<file path="src/rtl/mips_pkg.sv">
// Constants shared by the fetch stage and the control decoder.
// Holds the next-PC select encoding, the default reset PC and a sign-extend helper.
package mips_pkg;

  localparam logic [1:0] NPC_PC4 = 2'b00;
  localparam logic [1:0] NPC_J   = 2'b01;
  localparam logic [1:0] NPC_BR  = 2'b10;
  localparam logic [1:0] NPC_JR  = 2'b11;

  localparam logic [31:0] PC_RESET_DEFAULT = 32'h0000_3000;
  localparam logic [31:0] INSTR_NOP        = 32'h0000_0000;

  function automatic logic [31:0] sext16(input logic [15:0] v);
    return {{16{v[15]}}, v};
  endfunction

endpackage

</file>
<file path="src/rtl/npc.sv">
// Next-PC selection, purely combinational, driven by the instruction currently in D.
// Branch target is relative to the delay slot (PC_D+4); jr target is taken verbatim.
module npc
  import mips_pkg::*;
(
  input  logic [31:0] PC_F,
  input  logic [31:0] PC_D,
  input  logic [31:0] Instr_D,
  input  logic [1:0]  NPCop,
  input  logic        Judge,
  input  logic [31:0] RS_D,
  output logic [31:0] NPC
);

  logic [31:0] pc_f4;
  logic [31:0] pc_d4;
  logic [31:0] br_off;
  logic        unused_instr_hi;

  assign pc_f4  = PC_F + 32'd4;
  assign pc_d4  = PC_D + 32'd4;
  assign br_off = sext16(Instr_D[15:0]) << 2;

  // Opcode bits are decoded elsewhere; only the immediate/index fields matter here.
  assign unused_instr_hi = ^Instr_D[31:26];

  always_comb begin
    NPC = pc_f4;
    case (NPCop)
      NPC_PC4: NPC = pc_f4;
      NPC_J:   NPC = {pc_d4[31:28], Instr_D[25:0], 2'b00};
      NPC_BR:  NPC = Judge ? (pc_d4 + br_off) : pc_f4;
      NPC_JR:  NPC = RS_D;
      default: NPC = pc_f4;
    endcase
  end

endmodule

</file>
<file path="src/rtl/fetch_ifid.sv">
// Fetch stage: PC register, next-PC mux and the IF/ID pipeline register.
// One delay slot, no flush; stall freezes PC and IF/ID, reset dominates stall.
module fetch_ifid
  import mips_pkg::*;
#(
  parameter logic [31:0] PC_RESET = PC_RESET_DEFAULT
)
(
  input  logic        clk,
  input  logic        reset,
  input  logic        stall,
  input  logic [31:0] Instr_F,
  input  logic [1:0]  NPCop,
  input  logic        Judge,
  input  logic [31:0] RS_D,
  output logic [31:0] PC_F,
  output logic [31:0] Instr_D,
  output logic [31:0] PC_D,
  output logic [31:0] PC8_D
);

  logic [31:0] pc_f_q,    pc_f_d;
  logic [31:0] instr_d_q, instr_d_d;
  logic [31:0] pc_d_q,    pc_d_d;
  logic [31:0] npc_w;

  npc u_npc (
    .PC_F    (pc_f_q),
    .PC_D    (pc_d_q),
    .Instr_D (instr_d_q),
    .NPCop   (NPCop),
    .Judge   (Judge),
    .RS_D    (RS_D),
    .NPC     (npc_w)
  );

  // A stalled redirect is simply re-evaluated later from the held D-stage state.
  always_comb begin
    pc_f_d    = pc_f_q;
    instr_d_d = instr_d_q;
    pc_d_d    = pc_d_q;
    if (!stall) begin
      pc_f_d    = npc_w;
      instr_d_d = Instr_F;
      pc_d_d    = pc_f_q;
    end
  end

  always_ff @(posedge clk) begin
    if (reset) begin
      pc_f_q    <= PC_RESET;
      instr_d_q <= INSTR_NOP;
      pc_d_q    <= PC_RESET;
    end else begin
      pc_f_q    <= pc_f_d;
      instr_d_q <= instr_d_d;
      pc_d_q    <= pc_d_d;
    end
  end

  assign PC_F    = pc_f_q;
  assign Instr_D = instr_d_q;
  assign PC_D    = pc_d_q;
  assign PC8_D   = pc_d_q + 32'd8;

endmodule

</file>
<file path="config.mk">
export PLATFORM = asap7
export DESIGN_NAME = fetch_ifid
export DESIGN_NICKNAME = d
export VERILOG_FILES = /design/src/rtl/mips_pkg.sv /design/src/rtl/npc.sv /design/src/rtl/fetch_ifid.sv
export SDC_FILE = /design/constraint.sdc
export NUM_CORES = 1
export LEC_CHECK = 0
export BUFFER_PORTS_ARGS = -buffer_cell BUFx2_ASAP7_75t_R
export CAP_MARGIN = 20
export CORE_ASPECT_RATIO = 0.75
export CORE_MARGIN = 1
export CORE_UTILIZATION = 55
export CORNER = BC
export CTS_BUF_LIST = BUFx2_ASAP7_75t_R
export CTS_CLUSTER_DIAMETER = 8
export CTS_CLUSTER_SIZE = 20
export DETAILED_ROUTE_END_ITERATION = 6
export PLACE_DENSITY = 0.77
export SLEW_MARGIN = 15
export SYNTH_ARGS = -nofsm -noshare
export SYNTH_HDL_FRONTEND = slang
export SYNTH_HIERARCHICAL = 1
export SYNTH_MINIMUM_KEEP_SIZE = 0
export SYNTH_SLANG_ARGS = --single-unit
</file>
<file path="constraint.sdc">
# times in ps, capacitances in fF
create_clock -name clk -period 956 [get_ports clk]
set_clock_uncertainty 10 [all_clocks]
set_input_delay 0 -clock clk [delete_from_list [all_inputs] [get_ports clk]]
set_output_delay 0 -clock clk [all_outputs]
set_load 2 [all_outputs]
</file>
-- Yosys cells after proc, flatten, opt, wreduce, memory -nomap -nowiden
Index checks and enable logic that the tools add are counted.
- add/subtract/negate cells: 4
- equality and inequality tests: 3
- multiplexer cells: 2
- reductions and logical operators: 1
- operators with widths (kind ; number):
    $pmux W32 S4 ; 1
    $add A32 B3 Y32 const B ; 2
    $add A32 B32 Y32 ; 1
    $add A32 B4 Y32 const B ; 1
    $mux W32 ; 1
    $eq A2 B2 Y1 const B ; 2
    $eq A2 B1 Y1 const B ; 1
    $logic_not A2 Y1 ; 1
- flip-flop bits (word level): 96
- input bits: 70
- output and inout port bits: 128

-- Longest topological paths before layout
Gate-level depths: netlist of run 1.
- word-level depth: 4
- mapped depth: 18

-- Modules after synthesis
The synthesis of run 1 kept the hierarchy.
- by module, submodules not included (module ; instances ; cells an instance ; area each (sq um) ; sequential area each (sq um)):
    npc ; 1 ; 669 ; 72.390 ; 0.000
    fetch_ifid ; 1 ; 506 ; 63.817 ; 27.994

-- Least setup slack after synthesis of run 1
No wires, ideal clock.
- kind: flip-flop to flip-flop
- start point: reg pc_d_q[3] (netlist: PC_D[3])
- end point: reg pc_f_q[31] (netlist: PC_F[31])
- library setup time: 10.1 ps
- arrival time: 428.8 ps
- required time: 935.9 ps
- path slack: 507.1 ps
- stages on the path, launching flop included: 17
- path buffers: 2
- period minus slack after synthesis: 448.9 ps
- cell sequence: DFFHQNx1 -> INVx1 -> BUFx3 -> AND5x2 -> AND4x1 -> BUFx6f -> AND5x2 -> AND3x1 -> XNOR2x2 -> XNOR2x2 -> OR4x1 -> OR2x2 -> AO21x1 -> OA211x2 -> AO221x1 -> OR2x2 -> OA211x2
- word-level cells in the longest chain between the ends: 4
- ends and longest elaborated chain (element ; RTL line ; RTL):
    start, declared ; fetch_ifid.sv:24 ; logic [31:0] pc_d_q, pc_d_d;
    start signal, assigned ; fetch_ifid.sv:57 ; pc_d_q <= pc_d_d;
    $add A32 B3 Y32 (*) ; npc.sv:21 ; assign pc_d4 = PC_D + 32'd4;
    $add A32 B32 Y32 ; npc.sv:32 ; NPC_BR: NPC = Judge ? (pc_d4 + br_off) : pc_f4;
    $mux W32 ; npc.sv:32 ;
    $pmux W32 S4 (*) ; npc.sv:29 ; case (NPCop)
    net npc_w[31] ; fetch_ifid.sv:25 ; logic [31:0] npc_w;
    end signal, assigned ; fetch_ifid.sv:55 ; pc_f_q <= pc_f_d;
    end, declared ; fetch_ifid.sv:22 ; logic [31:0] pc_f_q, pc_f_d;
Mark *: on every way through the listed nets, which the timed path passes. The rest lies on a longest branch.
A chain may end at the register's enable or synchronous reset.

-- Worst setup path in the final report of run 1
Ends and elaborated chain as after synthesis.

==> results of run 1 <==
## layout make-up
cell class | instances | area, sq um
Fill cell | 1316 | 87.5
Clock buffer | 9 | 0.656
Sequential cell | 96 | 28.0
Clock inverter | 7 | 1.20
Timing Repair Buffer | 317 | 23.2
Multi-Input combinational cell | 855 | 95.5
Inverter | 137 | 6.01
Tap cell | 100 | 2.92
## worst max path at each step
stage / cells after the start / endpoint / slack, ps / start
2_1_floorplan: 16 / PC_F[31]$_SDFFE_PP0N_ / 507 / PC_D[3]$_SDFFE_PP0N_
3_3_place_gp: 14 / PC_F[31]$_SDFFE_PP0N_ / 465 / PC_D[3]$_SDFFE_PP0N_
3_5_place_dp: 14 / PC_F[31]$_SDFFE_PP0N_ / 458 / PC_D[3]$_SDFFE_PP0N_
4_1_cts: 14 / PC_F[31]$_SDFFE_PP0N_ / 459 / PC_D[3]$_SDFFE_PP0N_
5_1_grt: 14 / PC_F[31]$_SDFFE_PP0N_ / 441 / PC_D[3]$_SDFFE_PP0N_
6_report: 14 / PC_F[31]$_SDFFE_PP0N_ / 449 / PC_D[3]$_SDFFE_PP0N_
## worst max-delay path: cells and delay by family (launching register included)
kind                   cells  cell delay, ps
flip-flops                 1              57
XOR/XNOR                   2              55
AO/OA/AOI/OAI              4              87
AND/OR/NAND/NOR            7             245
buffers and inverters      1              34
## metal layers
| metal | track usage [%] | wire length [um] | vias up |
|---|---|---|---|
| M1 | - | - | 4516 |
| M2 | 35.3 | 1430 | 6318 |
| M3 | 23.9 | 1560 | 987 |
| M4 | 5.29 | 557 | 127 |
| M5 | 3.11 | 120 | 2 |
| M6 | 0 | 6 | 0 |
| M7 | 0 | 0 | - |
## synth_stat cells
| library cell | instances |
|---|---|
| AND2x2 | 59 |
| AND3x1 | 46 |
| AND4x1 | 20 |
| AND5x1 | 11 |
| AND5x2 | 3 |
| AO211x2 | 2 |
| AO21x1 | 70 |
| AO21x2 | 1 |
| AO221x1 | 15 |
| AO22x1 | 5 |
| AO32x1 | 7 |
| AOI211x1 | 5 |
| AOI21x1 | 13 |
| AOI22x1 | 4 |
| BUFx2 | 76 |
| BUFx3 | 7 |
| BUFx6f | 4 |
| DFFHQNx1 | 96 |
| FAx1 | 1 |
| INVx1 | 137 |
| MAJx2 | 8 |
| NAND2x1 | 84 |
| NAND3x1 | 9 |
| NOR2x1 | 23 |
| NOR3x1 | 4 |
| OA211x2 | 135 |
| OA21x2 | 40 |
| OA22x2 | 2 |
| OA31x2 | 2 |
| OAI21x1 | 12 |
| OAI22x1 | 1 |
| OR2x2 | 89 |
| OR3x1 | 30 |
| OR4x1 | 17 |
| OR5x1 | 6 |
| XNOR2x1 | 7 |
| XNOR2x2 | 85 |
| XOR2x1 | 1 |
| XOR2x2 | 38 |
## timing repair
item | in CTS | in global routing
endpoints found under the hold margin | 45 | 0
resized for setup | 0 | 0
hold buffers | 117 | 0
## sequential cells by signal (all words and copies together) (netlist names)
name and flops:
Instr_D 32, PC_D 32, PC_F 32
## stage by stage
stage	cells	hold WS, ps
6_report	1521	3.49
5_1_grt	1521	0.00466
4_1_cts	1521	0.840
3_5_place_dp	1388	8.42
3_3_place_gp	1388	8.44
2_1_floorplan	1175	-8.02
## power groups by stage
stage	clock network, mW	registers [mW]	logic [mW]
6_report	0.0843	0.170	0.209
5_1_grt	0.0890	0.171	0.216
3_3_place_gp	0	0.175	0.194
3_5_place_dp	0	0.175	0.195
2_1_floorplan	0	0.173	0.162
4_1_cts	0.0848	0.170	0.205
## kinds of logic (layout without fill, tap and decap cells)
family	count (synthesis)	after routing
flip-flops	96	96
XOR/XNOR	131	131
AO/OA/AOI/OAI	314	314
adder cells (fa/ha/maj)	9	9
AND/OR/NAND/NOR	401	401
buffers and inverters	224	470
==> results.md, run 1 <==
* Run status: complete, no violations
* First-pass GRT wire length at 5540 um
* Cell area after placement at 147 sq um
* Post-route DRC violation count at 0
* Combinational family with the most area after synthesis: simple AND/OR/NAND/NOR gates
* Adder-cell share of the synthesized area at 0.921%
* Antenna cell count at 0
* FP Rows at 50
* Total number of H-tree levels at 3
* Initial standard-cell utilization of the core at 55.6%
* Signal arrival time at the worst endpoint at 552 ps
* Chip Height at 15.6 um
* Width of the chip at 20.2 um
* Internal Power at 0.294 mW
* # Max-Cap Violations at 0
* Highest achievable clock rate at 1970 MHz
* Number of global-route vias before repair at 10.3k
* Critical path start-end classification: flip-flop to flip-flop
* Count of different cell masters after synthesis at 39
* Global-route usage over all layers at 13.8%
* Launch point of the worst reg-to-reg path: PC_D[3]$_SDFFE_PP0N_
* Area Growth Syn to Fin at 15.6%
* Worst Setup Slack post-DPL at 458 ps
* Iteration-0 DRC Markers at 355
* Overflow left after global routing at 0
* Largest fanout on the critical path at 28
* CP max stage delay at 60 ps
* Cts bufs inserted at 9
* Summed negative setup slack over all endpoints at 0 ps
* Register clock-pin slew on the reported worst setup and hold paths at 44 ps
* FF-to-FF path depth at 14
* Switching power at 0.169 mW
* Area share of xor/xnor cells in the synthesized design at 15.5%
* Pins over their slew limit at 0
* Flop-to-flop setup slack at 449 ps
* Share of total power in sequential cells at 36.7%
* Boundary Pins at 198
* Worst slew pin tran at 302 ps
* Number of detailed-routing iterations run before antenna repair at 4
* Post-route standard cell area excluding fillers at 157 sq um
* Maximum number of pins on one net before global-route repair at 127
* Setup slack of the critical path after layout at 449 ps
* Wire length per cell at 2.41 um
* Mean post-synth cell area at 0.116 sq um
* #FFs+latches synth at 96
* Cells along the critical path: INVx1, AND5x2, AND4x1, AND5x2, AND3x1, XNOR2x2, XNOR2x2, OR4x1, OR2x2, AO21x1, OA211x2, AO221x1, OR2x2, OA211x2
* Synthesized instance count at 1175
* Part of the Yosys area used for sequential elements at 20.6%
* Clock Sink Count at 96
* Unrepaired setup endpoints after global routing: no
* Worst slew slack as a fraction of its limit at 5.77%
* Reg2Reg Capture Point: PC_F[31]$_SDFFE_PP0N_
* Total power consumption of the routed design at 0.463 mW
* Endpoint required time on the critical path at 1001 ps
* Static power due to leakage at 110 nW
* Clock power share at 18.2%
* Startpoint of the worst hold path: Instr_F[28]
* Die footprint at 315 sq um
* Number of nets in the synthesized netlist at 1246
* Worst hold path stage count at 6
* Cell with the largest stage delay on the worst path: AND5x2
* Count of final hold-check violations at 0
* Top library cells by usage in the layout, fill and taps aside: 323 x BUFx2, 136 x INVx1, 135 x OA211x2, 96 x DFFHQNx1, 89 x OR2x2
* Total of buffers placed on input and output ports at 197
* RD Place Congestion at 0.592
* Worst vdd rail ir drop at 918 uV
* Vias at 12.0k
* Final clock period utilization by the worst path at 53.0%
* Largest cells by area after synthesis: DFFHQNx1 21%, OA211x2 12%, XNOR2x2 10%
* Power per standard cell area at 2940 nW/um^2
* Post-DRT Antenna Nets at 0
* Simple-gate area share of the yosys netlist at 27.7%
* Nets@finish at 1487
* Share of post-route cells with drive strength above 1 at 56.2%
* Clock root cell: BUFx2
* Netlist area before placement at 136 sq um
* Switching part of the total power at 36.6%
* Endpoint with the worst hold slack: Instr_D[28]$_SDFFE_PP0N_
* Final cell utilization of the core at 64.3%
* Avg Vias per Cell at 7.86
* Share of the synthesized area in the top cell type at 20.6%
* Top cell type by total area after synthesis: DFFHQNx1
* TritonCTS clock tree: done
* Critical path capture point type: flip-flop
* Number of warnings reported in the yosys synthesis log at 33
* Routed Wire Length at 3660 um
* Clock network latency to the later pin of the worst-skew pair at 58 ps
* Final number of setup-violating endpoints at 0
* Detail Placement HPWL at 2710 um
* CP Launch Type: flip-flop
* Compound-Gate Fraction of Synth Area at 26.0%
* Worst Hold Class: input port to flip-flop
* Minimum period implied by the final worst setup slack at 507 ps
* Post-CTS setup buffers at 0
* Most frequent standard cell in the layout excluding fill and tap cells: BUFx2
* Core Footprint at 245 sq um
* Number of buffers on the longest clock path at 2
* Combinational Power Share at 45.1%
No activity file was read; power rests on OpenSTA's default activity.
==> inputs of run 2 (changes only) <==
--- a/config.mk
+++ b/config.mk
@@ -5,17 +5,18 @@
 export SDC_FILE = /design/constraint.sdc
 export NUM_CORES = 1
 export LEC_CHECK = 0
+export ABC_AREA = 1
 export BUFFER_PORTS_ARGS = -buffer_cell BUFx2_ASAP7_75t_R
 export CAP_MARGIN = 20
 export CORE_ASPECT_RATIO = 0.75
 export CORE_MARGIN = 1
-export CORE_UTILIZATION = 55
+export CORE_UTILIZATION = 54
 export CORNER = BC
 export CTS_BUF_LIST = BUFx2_ASAP7_75t_R
 export CTS_CLUSTER_DIAMETER = 8
 export CTS_CLUSTER_SIZE = 20
 export DETAILED_ROUTE_END_ITERATION = 6
-export PLACE_DENSITY = 0.77
+export PLACE_DENSITY = 0.78
 export SLEW_MARGIN = 15
 export SYNTH_ARGS = -nofsm -noshare
 export SYNTH_HDL_FRONTEND = slang
==> constraint.sdc (replaced) <==
# times in ps, capacitances in fF
create_clock -name clk -period 420 [get_ports clk]
set_clock_uncertainty 10 [all_clocks]
set_input_delay 0 -clock clk [delete_from_list [all_inputs] [get_ports clk]]
set_output_delay 0 -clock clk [all_outputs]
set_load 2 [all_outputs]
==> results.md, run 2 <==
* Avg Vias per Cell at 7.25
* Leading register cell type out of synthesis: DFFHQNx1
* Placed Cells incl. Taps at 1706
* CP Launch Type: flip-flop
* Unrepaired setup endpoints after global routing: no
* Compound-Gate Fraction of Synth Area at 31.3%
* Worst hold slack at 2.82 ps
* Final clock period utilization by the worst path at 96.8%
* Cts bufs inserted at 9
* Register clock-pin slew on the reported worst setup and hold paths at 42 ps
* Endpoint required time on the critical path at 455 ps
* Antenna cell count at 0
* Largest cells by area after synthesis: DFFHQNx1 18%, OA21x2 13%, NAND2x1 9.7%
* Share of the synthesized area in the top cell type at 17.8%
* Top library cells by usage in the layout, fill and taps aside: 415 x BUFx2, 249 x INVx1, 206 x OA21x2, 174 x NAND2x1, 151 x NOR2x1
* Cell area after placement at 172 sq um
* Setup slack of the critical path after layout at 13.6 ps
* Die footprint at 364 sq um
* Worst slew slack as a fraction of its limit at 39.3%
* Combinational family with the most area after synthesis: compound AO/OA/AOI/OAI gates
* Post-DRT Antenna Nets at 0
* Worst Setup Slack post-DPL at 16.9 ps
* Detail Placement HPWL at 3220 um
* Number of warnings reported in the yosys synthesis log at 33
* Worst Hold Class: input port to flip-flop
* FILL cells at 1416
* Vias at 14.0k
* Pins over their slew limit at 0
* Final number of setup-violating endpoints at 0
* Total power consumption of the routed design at 1.11 mW
* #FFs+latches synth at 96
* Final cell utilization of the core at 66.0%
* Initial standard-cell utilization of the core at 54.8%
* Total number of H-tree levels at 3
* Width of the chip at 21.7 um
* Synthesized instance count at 1438
* Count of different cell masters after synthesis at 40
* Number of global-route vias before repair at 12.8k
* Power per standard cell area at 5860 nW/um^2
* Clock network latency to the later pin of the worst-skew pair at 55 ps
* Area share of xor/xnor cells in the synthesized design at 9.62%
* Share of post-route cells with drive strength above 1 at 45.5%
* Nets@finish at 1891
* Global-route usage over all layers at 14.2%
* Maximum number of pins on one net before global-route repair at 52
* Worst vdd rail ir drop at 2570 uV
* Static power due to leakage at 118 nW
* Total of buffers placed on input and output ports at 197
* Boundary Pins at 198
* Number of buffers on the longest clock path at 2
* Count of final hold-check violations at 0
* RD Place Congestion at 0.623
* Core Footprint at 287 sq um
* Iteration-0 DRC Markers at 239
* Worst slew pin tran at 194 ps
* Minimum period implied by the final worst setup slack at 406 ps
* Post-route DRC violation count at 0
* Post-route standard cell area excluding fillers at 189 sq um
* Signal arrival time at the worst endpoint at 442 ps
* Highest achievable clock rate at 2460 MHz
* Wire length per cell at 2.25 um
* Most frequent standard cell in the layout excluding fill and tap cells: BUFx2
* Mean post-synth cell area at 0.109 sq um
* Largest fanout on the critical path at 8
* Routed Wire Length at 4350 um
* Run status: complete, no violations
* Async set or reset register ratio after synthesis at 0%
* M2 routed wirelength after detailed routing at 1620 um
* Critical path start-end classification: flip-flop to flip-flop
* Area Growth Syn to Fin at 20.5%
* Overflow left after global routing at 0
* Synth cell count leaders: 251 x INVx1, 206 x OA21x2, 174 x NAND2x1
* Number of nets in the synthesized netlist at 1509
* # Max-Cap Violations at 0
* Cell with the most instances after synthesis: INVx1
* FP Rows at 54
* TritonCTS clock tree: done
* Flop-to-flop setup slack at 14 ps
* Simple-gate area share of the yosys netlist at 30.6%
* Number of standard cells in the layout, taps in and fillers out at 1933
* M3 wire length at 1950 um
* Number of detailed-routing iterations run before antenna repair at 4
* First-pass GRT wire length at 6630 um
* Chip Height at 16.8 um
* Clock Sink Count at 96
* Sum of M4 wire segment lengths after detailed routing at 701 um
* Summed negative setup slack over all endpoints at 0 ps
* Netlist area before placement at 157 sq um
* Top cell type by total area after synthesis: DFFHQNx1
* Clock root cell: BUFx2
* Part of the Yosys area used for sequential elements at 17.8%
* Adder-cell share of the synthesized area at 0.297%
* Critical path capture point type: flip-flop
## run 2: changes by cell type after synthesis, moves of 29 or more
cell,previous run,this run
OA211x2,135,2
OAI21x1,12,89
XNOR2x2,85,13
NAND3x1,9,42
NAND2x1,84,174
OA21x2,40,206
AO21x1,70,39
OR2x2,89,2
NOR2x1,23,151
INVx1,137,251
AOI21x1,13,68
OR3x1,30,1
XOR2x2,38,79
## run 2: power by group
group | leakage (nW) | internal (mW) | total, mW | switching (mW)
registers | 15.3 | 0.370 | 0.383 | 0.0129
logic | 102 | 0.245 | 0.538 | 0.293
clock network | 0.938 | 0.0462 | 0.188 | 0.142
## run 2: routing by layer
metal / part of all wire, % / track usage [%]
M3: 45 / 27.1
M5: 1.9 / 1.90
M4: 16 / 6.36
M6: 0 / 0
M7: 0 / 0
M2: 37 / 33.7
## run 2: cells by family (layout without fill, tap and decap cells)
family                   Yosys count  count (layout)
flip-flops                        96              96
AO/OA/AOI/OAI                    447             447
adder cells (fa/ha/maj)            3               3
XOR/XNOR                          94              94
buffers and inverters            318             705
AND/OR/NAND/NOR                  480             480
## run 2: worst max-delay path: stages, from the launching register on
cell,delay (ps)
DFFHQNx1,42
INVx1,20
NAND2x2,25
NOR2x2,26
BUFx6f,20
NAND3x1,16
XNOR2x2,35
XOR2x2,32
NOR2x1,14
AOI21x1,18
INVx1,11
OAI21x1,18
NAND2x1,16
AO21x1,21
NAND2x1,10
AOI21x1,11
OAI21x1,13
OA21x2,17
OA21x2,16
## run 2: layout make-up
type                    count  area [sq um]  area share (%)
flip-flops and latches     96          28.0            14.8
clock inverters             6          1.05           0.555
clock buffers              10         0.729           0.386
repair buffers            428          31.7            16.8
inverters                 261          11.6            6.14
multi-input cells        1024           113            59.7
well taps                 108          3.15            1.67
## run 2: final timing paths
check,from,endpoint,depth (start not counted)
worst min register to register,PC_D[0]$_SDFFE_PP0N_,PC_D[0]$_SDFFE_PP0N_,2
worst max-delay path,PC_D[2]$_SDFFE_PP0N_,PC_F[24]$_SDFFE_PP0N_,18
worst max register to register,PC_D[2]$_SDFFE_PP0N_,PC_F[24]$_SDFFE_PP0N_,18
worst min-delay path,Instr_F[16],Instr_D[16]$_SDFFE_PP0N_,7
## run 2: what timing repair did
action / in CTS / in global routing
resized for setup: 0 / 0
endpoints found under the hold margin: 66 / 0
setup buffers: 0 / 3
hold buffers: 208 / 0
endpoints found under the setup margin: 0 / 8
==> inputs of run 3 (changes only) <==
--- a/config.mk
+++ b/config.mk
@@ -10,7 +10,7 @@
 export CAP_MARGIN = 20
 export CORE_ASPECT_RATIO = 0.75
 export CORE_MARGIN = 1
-export CORE_UTILIZATION = 54
+export CORE_UTILIZATION = 53
 export CORNER = BC
 export CTS_BUF_LIST = BUFx2_ASAP7_75t_R
 export CTS_CLUSTER_DIAMETER = 8
@@ -20,6 +20,4 @@
 export SLEW_MARGIN = 15
 export SYNTH_ARGS = -nofsm -noshare
 export SYNTH_HDL_FRONTEND = slang
-export SYNTH_HIERARCHICAL = 1
-export SYNTH_MINIMUM_KEEP_SIZE = 0
 export SYNTH_SLANG_ARGS = --single-unit
==> results.md, run 3 <==
* CP Launch Type: flip-flop
* Die footprint at 322 sq um
* Iteration-0 DRC Markers at 267
* Netlist area before placement at 134 sq um
* Core Footprint at 247 sq um
* Share of post-route cells with drive strength above 1 at 52.4%
* Total power consumption of the routed design at 1.05 mW
* # Max-Cap Violations at 0
* Worst hold slack at 4.22 ps
* Most frequent standard cell in the layout excluding fill and tap cells: BUFx2
* Final number of setup-violating endpoints at 0
* Clock network latency to the later pin of the worst-skew pair at 56 ps
* Chip Height at 15.8 um
* Switching power at 0.401 mW
* M2 track demand over resource at 36.5%
* Global-route usage over all layers at 14.8%
* Most used routing layer: M2
* Mean post-synth cell area at 0.113 sq um
* Placed Cells incl. Taps at 1439
* Nets@finish at 1680
* Clock power share at 16.9%
* Worst vdd rail ir drop at 2340 uV
* Detail Placement HPWL at 2880 um
* Count of different cell masters after synthesis at 40
* Maximum number of pins on one net before global-route repair at 52
* Post-route DRC violation count at 0
* Async set or reset register ratio after synthesis at 0%
* Switching part of the total power at 38.0%
* Wire length per cell at 2.29 um
* Static power due to leakage at 106 nW
* Signal arrival time at the worst endpoint at 433 ps
* Worst slew pin tran at 170 ps
* Number of detailed-routing iterations run before antenna repair at 4
* Cts bufs inserted at 9
* Adder-cell share of the synthesized area at 0.695%
* Number of buffers on the longest clock path at 2
* Share of total power in sequential cells at 37.3%
* Cell with the most instances after synthesis: OA21x2
* First-pass GRT wire length at 5950 um
* Clock root cell: BUFx2
* Pins over their slew limit at 0
* Top library cells by usage in the layout, fill and taps aside: 465 x BUFx2, 201 x OA21x2, 166 x INVx1, 118 x NAND2x1, 112 x NOR2x1
* Avg Vias per Cell at 7.26
* Power per standard cell area at 6240 nW/um^2
* Routed Wire Length at 3930 um
* Post-route standard cell area excluding fillers at 169 sq um
* Top cell type by total area after synthesis: DFFHQNx1
* Width of the chip at 20.4 um
* Post-CTS setup buffers at 0
* Post-DRT Antenna Nets at 0
* GR Util M4 at 6.06%
* Worst Setup Slack post-DPL at 46.7 ps
* Leading register cell type out of synthesis: DFFHQNx1
* Unrepaired setup endpoints after global routing: no
* Area Growth Syn to Fin at 25.8%
* Simple-gate area share of the yosys netlist at 23.6%
* Area share of xor/xnor cells in the synthesized design at 11.2%
* Final cell utilization of the core at 68.4%
* Part of the Yosys area used for sequential elements at 20.8%
* Critical path capture point type: flip-flop
* Combinational family with the most area after synthesis: compound AO/OA/AOI/OAI gates
* Number of warnings reported in the yosys synthesis log at 1
* Final clock period utilization by the worst path at 94.2%
* Initial standard-cell utilization of the core at 54.4%
* Total of buffers placed on input and output ports at 197
* Overflow left after global routing at 0
* Number of standard cells in the layout, taps in and fillers out at 1713
* Largest fanout on the critical path at 7
* Share of the synthesized area in the top cell type at 20.8%
* Combinational Power Share at 45.8%
* Number of global-route vias before repair at 11.2k
* Internal Power at 0.654 mW
* Register clock-pin slew on the reported worst setup and hold paths at 39 ps
* Synth cell count leaders: 201 x OA21x2, 168 x INVx1, 118 x NAND2x1
* Synthesized instance count at 1188
* #FFs+latches synth at 96
* RD Place Congestion at 0.632
* Resized Gates After CTS at 0
* Endpoint required time on the critical path at 457 ps
* Clock Sink Count at 96
* Global routing usage on M3 at 27.1%
* Hold-fix buffers, CTS at 255
* Compound-Gate Fraction of Synth Area at 34.4%
* Vias at 12.4k
* Highest achievable clock rate at 2530 MHz
* Number of nets in the synthesized netlist at 1260
* Setup slack of the critical path after layout at 24.4 ps
* Critical path start-end classification: flip-flop to flip-flop
* FP Rows at 50
* Count of final hold-check violations at 0
* Cell area after placement at 149 sq um
* Boundary Pins at 198
* Largest cells by area after synthesis: DFFHQNx1 21%, OA21x2 15%, XOR2x2 9.2%
* Worst slew slack as a fraction of its limit at 46.9%
* Worst Hold Class: input port to flip-flop
* Summed negative setup slack over all endpoints at 0 ps
* TritonCTS clock tree: done
* Total number of H-tree levels at 3
* Antenna cell count at 0
* Run status: complete, no violations
* FILL cells at 1267
* Minimum period implied by the final worst setup slack at 396 ps
[run 3: cell count changes after synthesis, moves of 7 or more]
cell	previous run	this run
NAND3x1	42	8
NOR2x2	15	7
NAND2x2	20	13
INVx1	251	168
NAND2x1	174	118
AO22x1	16	1
XNOR2x2	13	6
OAI21x1	89	67
NOR2x1	151	112
AO21x1	39	56
XOR2x1	1	8
[run 3: worst max-delay path: stages, from the launching register on]
cell and delay, ps:
DFFHQNx1 65, NOR2x2 27, NAND2x1 30, NOR2x1 13
NAND2x1 25, XOR2x2 36, XOR2x2 25, NAND2x1 18
NOR2x1 16, INVx1 14, NOR2x1 16, OAI21x1 13
NAND2x1 10, XOR2x1 19, AOI21x1 11, OAI21x1 10
AOI21x1 10, BUFx2 15
[run 3: path summary, 6_finish.rpt]
path	from	endpoint	slack, ps	cells after the start
min	Instr_F[24]	Instr_D[24]$_SDFFE_PP0N_	4	7
max reg2reg	PC_D[3]$_SDFFE_PP0N_	PC_F[27]$_SDFFE_PP0N_	24	17
max	PC_D[3]$_SDFFE_PP0N_	PC_F[27]$_SDFFE_PP0N_	24	17
min reg2reg	PC_D[0]$_SDFFE_PP0N_	PC_D[0]$_SDFFE_PP0N_	44	2
[run 3: per-layer routing]
| metal | wire [um] | vias up |
|---|---|---|
| M7 | 0 | - |
| M6 | 1 | 0 |
| M5 | 91 | 2 |
| M4 | 708 | 118 |
| M3 | 1710 | 1056 |
| M2 | 1410 | 6564 |
| M1 | - | 4692 |
[run 3: cells by family after synthesis]
group,count (synthesis)
AOI/OAI and AO/OA,427
buffers and inverters,235
adders and majority gates,6
DFF,96
and+or+nand+nor,331
xor gates and xnor gates,93
[run 3: power groups by stage]
stage | Clock [mW] | Sequential [mW] | Combinational [mW]
CTS | 0.177 | 0.393 | 0.475
global route | 0.187 | 0.395 | 0.501
finish | 0.178 | 0.393 | 0.483
floorplan | 0 | 0.400 | 0.335
detailed placement | 0 | 0.405 | 0.415
global placement | 0 | 0.404 | 0.416
[run 3: cell type report]
cell class                      instances  area, sq um  area share [%]
Sequential cell                        96         28.0            16.6
Timing Repair Buffer                  467         34.7            20.6
Clock inverter                          6        0.729           0.431
Multi-Input combinational cell        857         94.0            55.6
Inverter                              177         7.93            4.69
Tap cell                              100         2.92            1.73
Clock buffer                           10        0.729           0.431
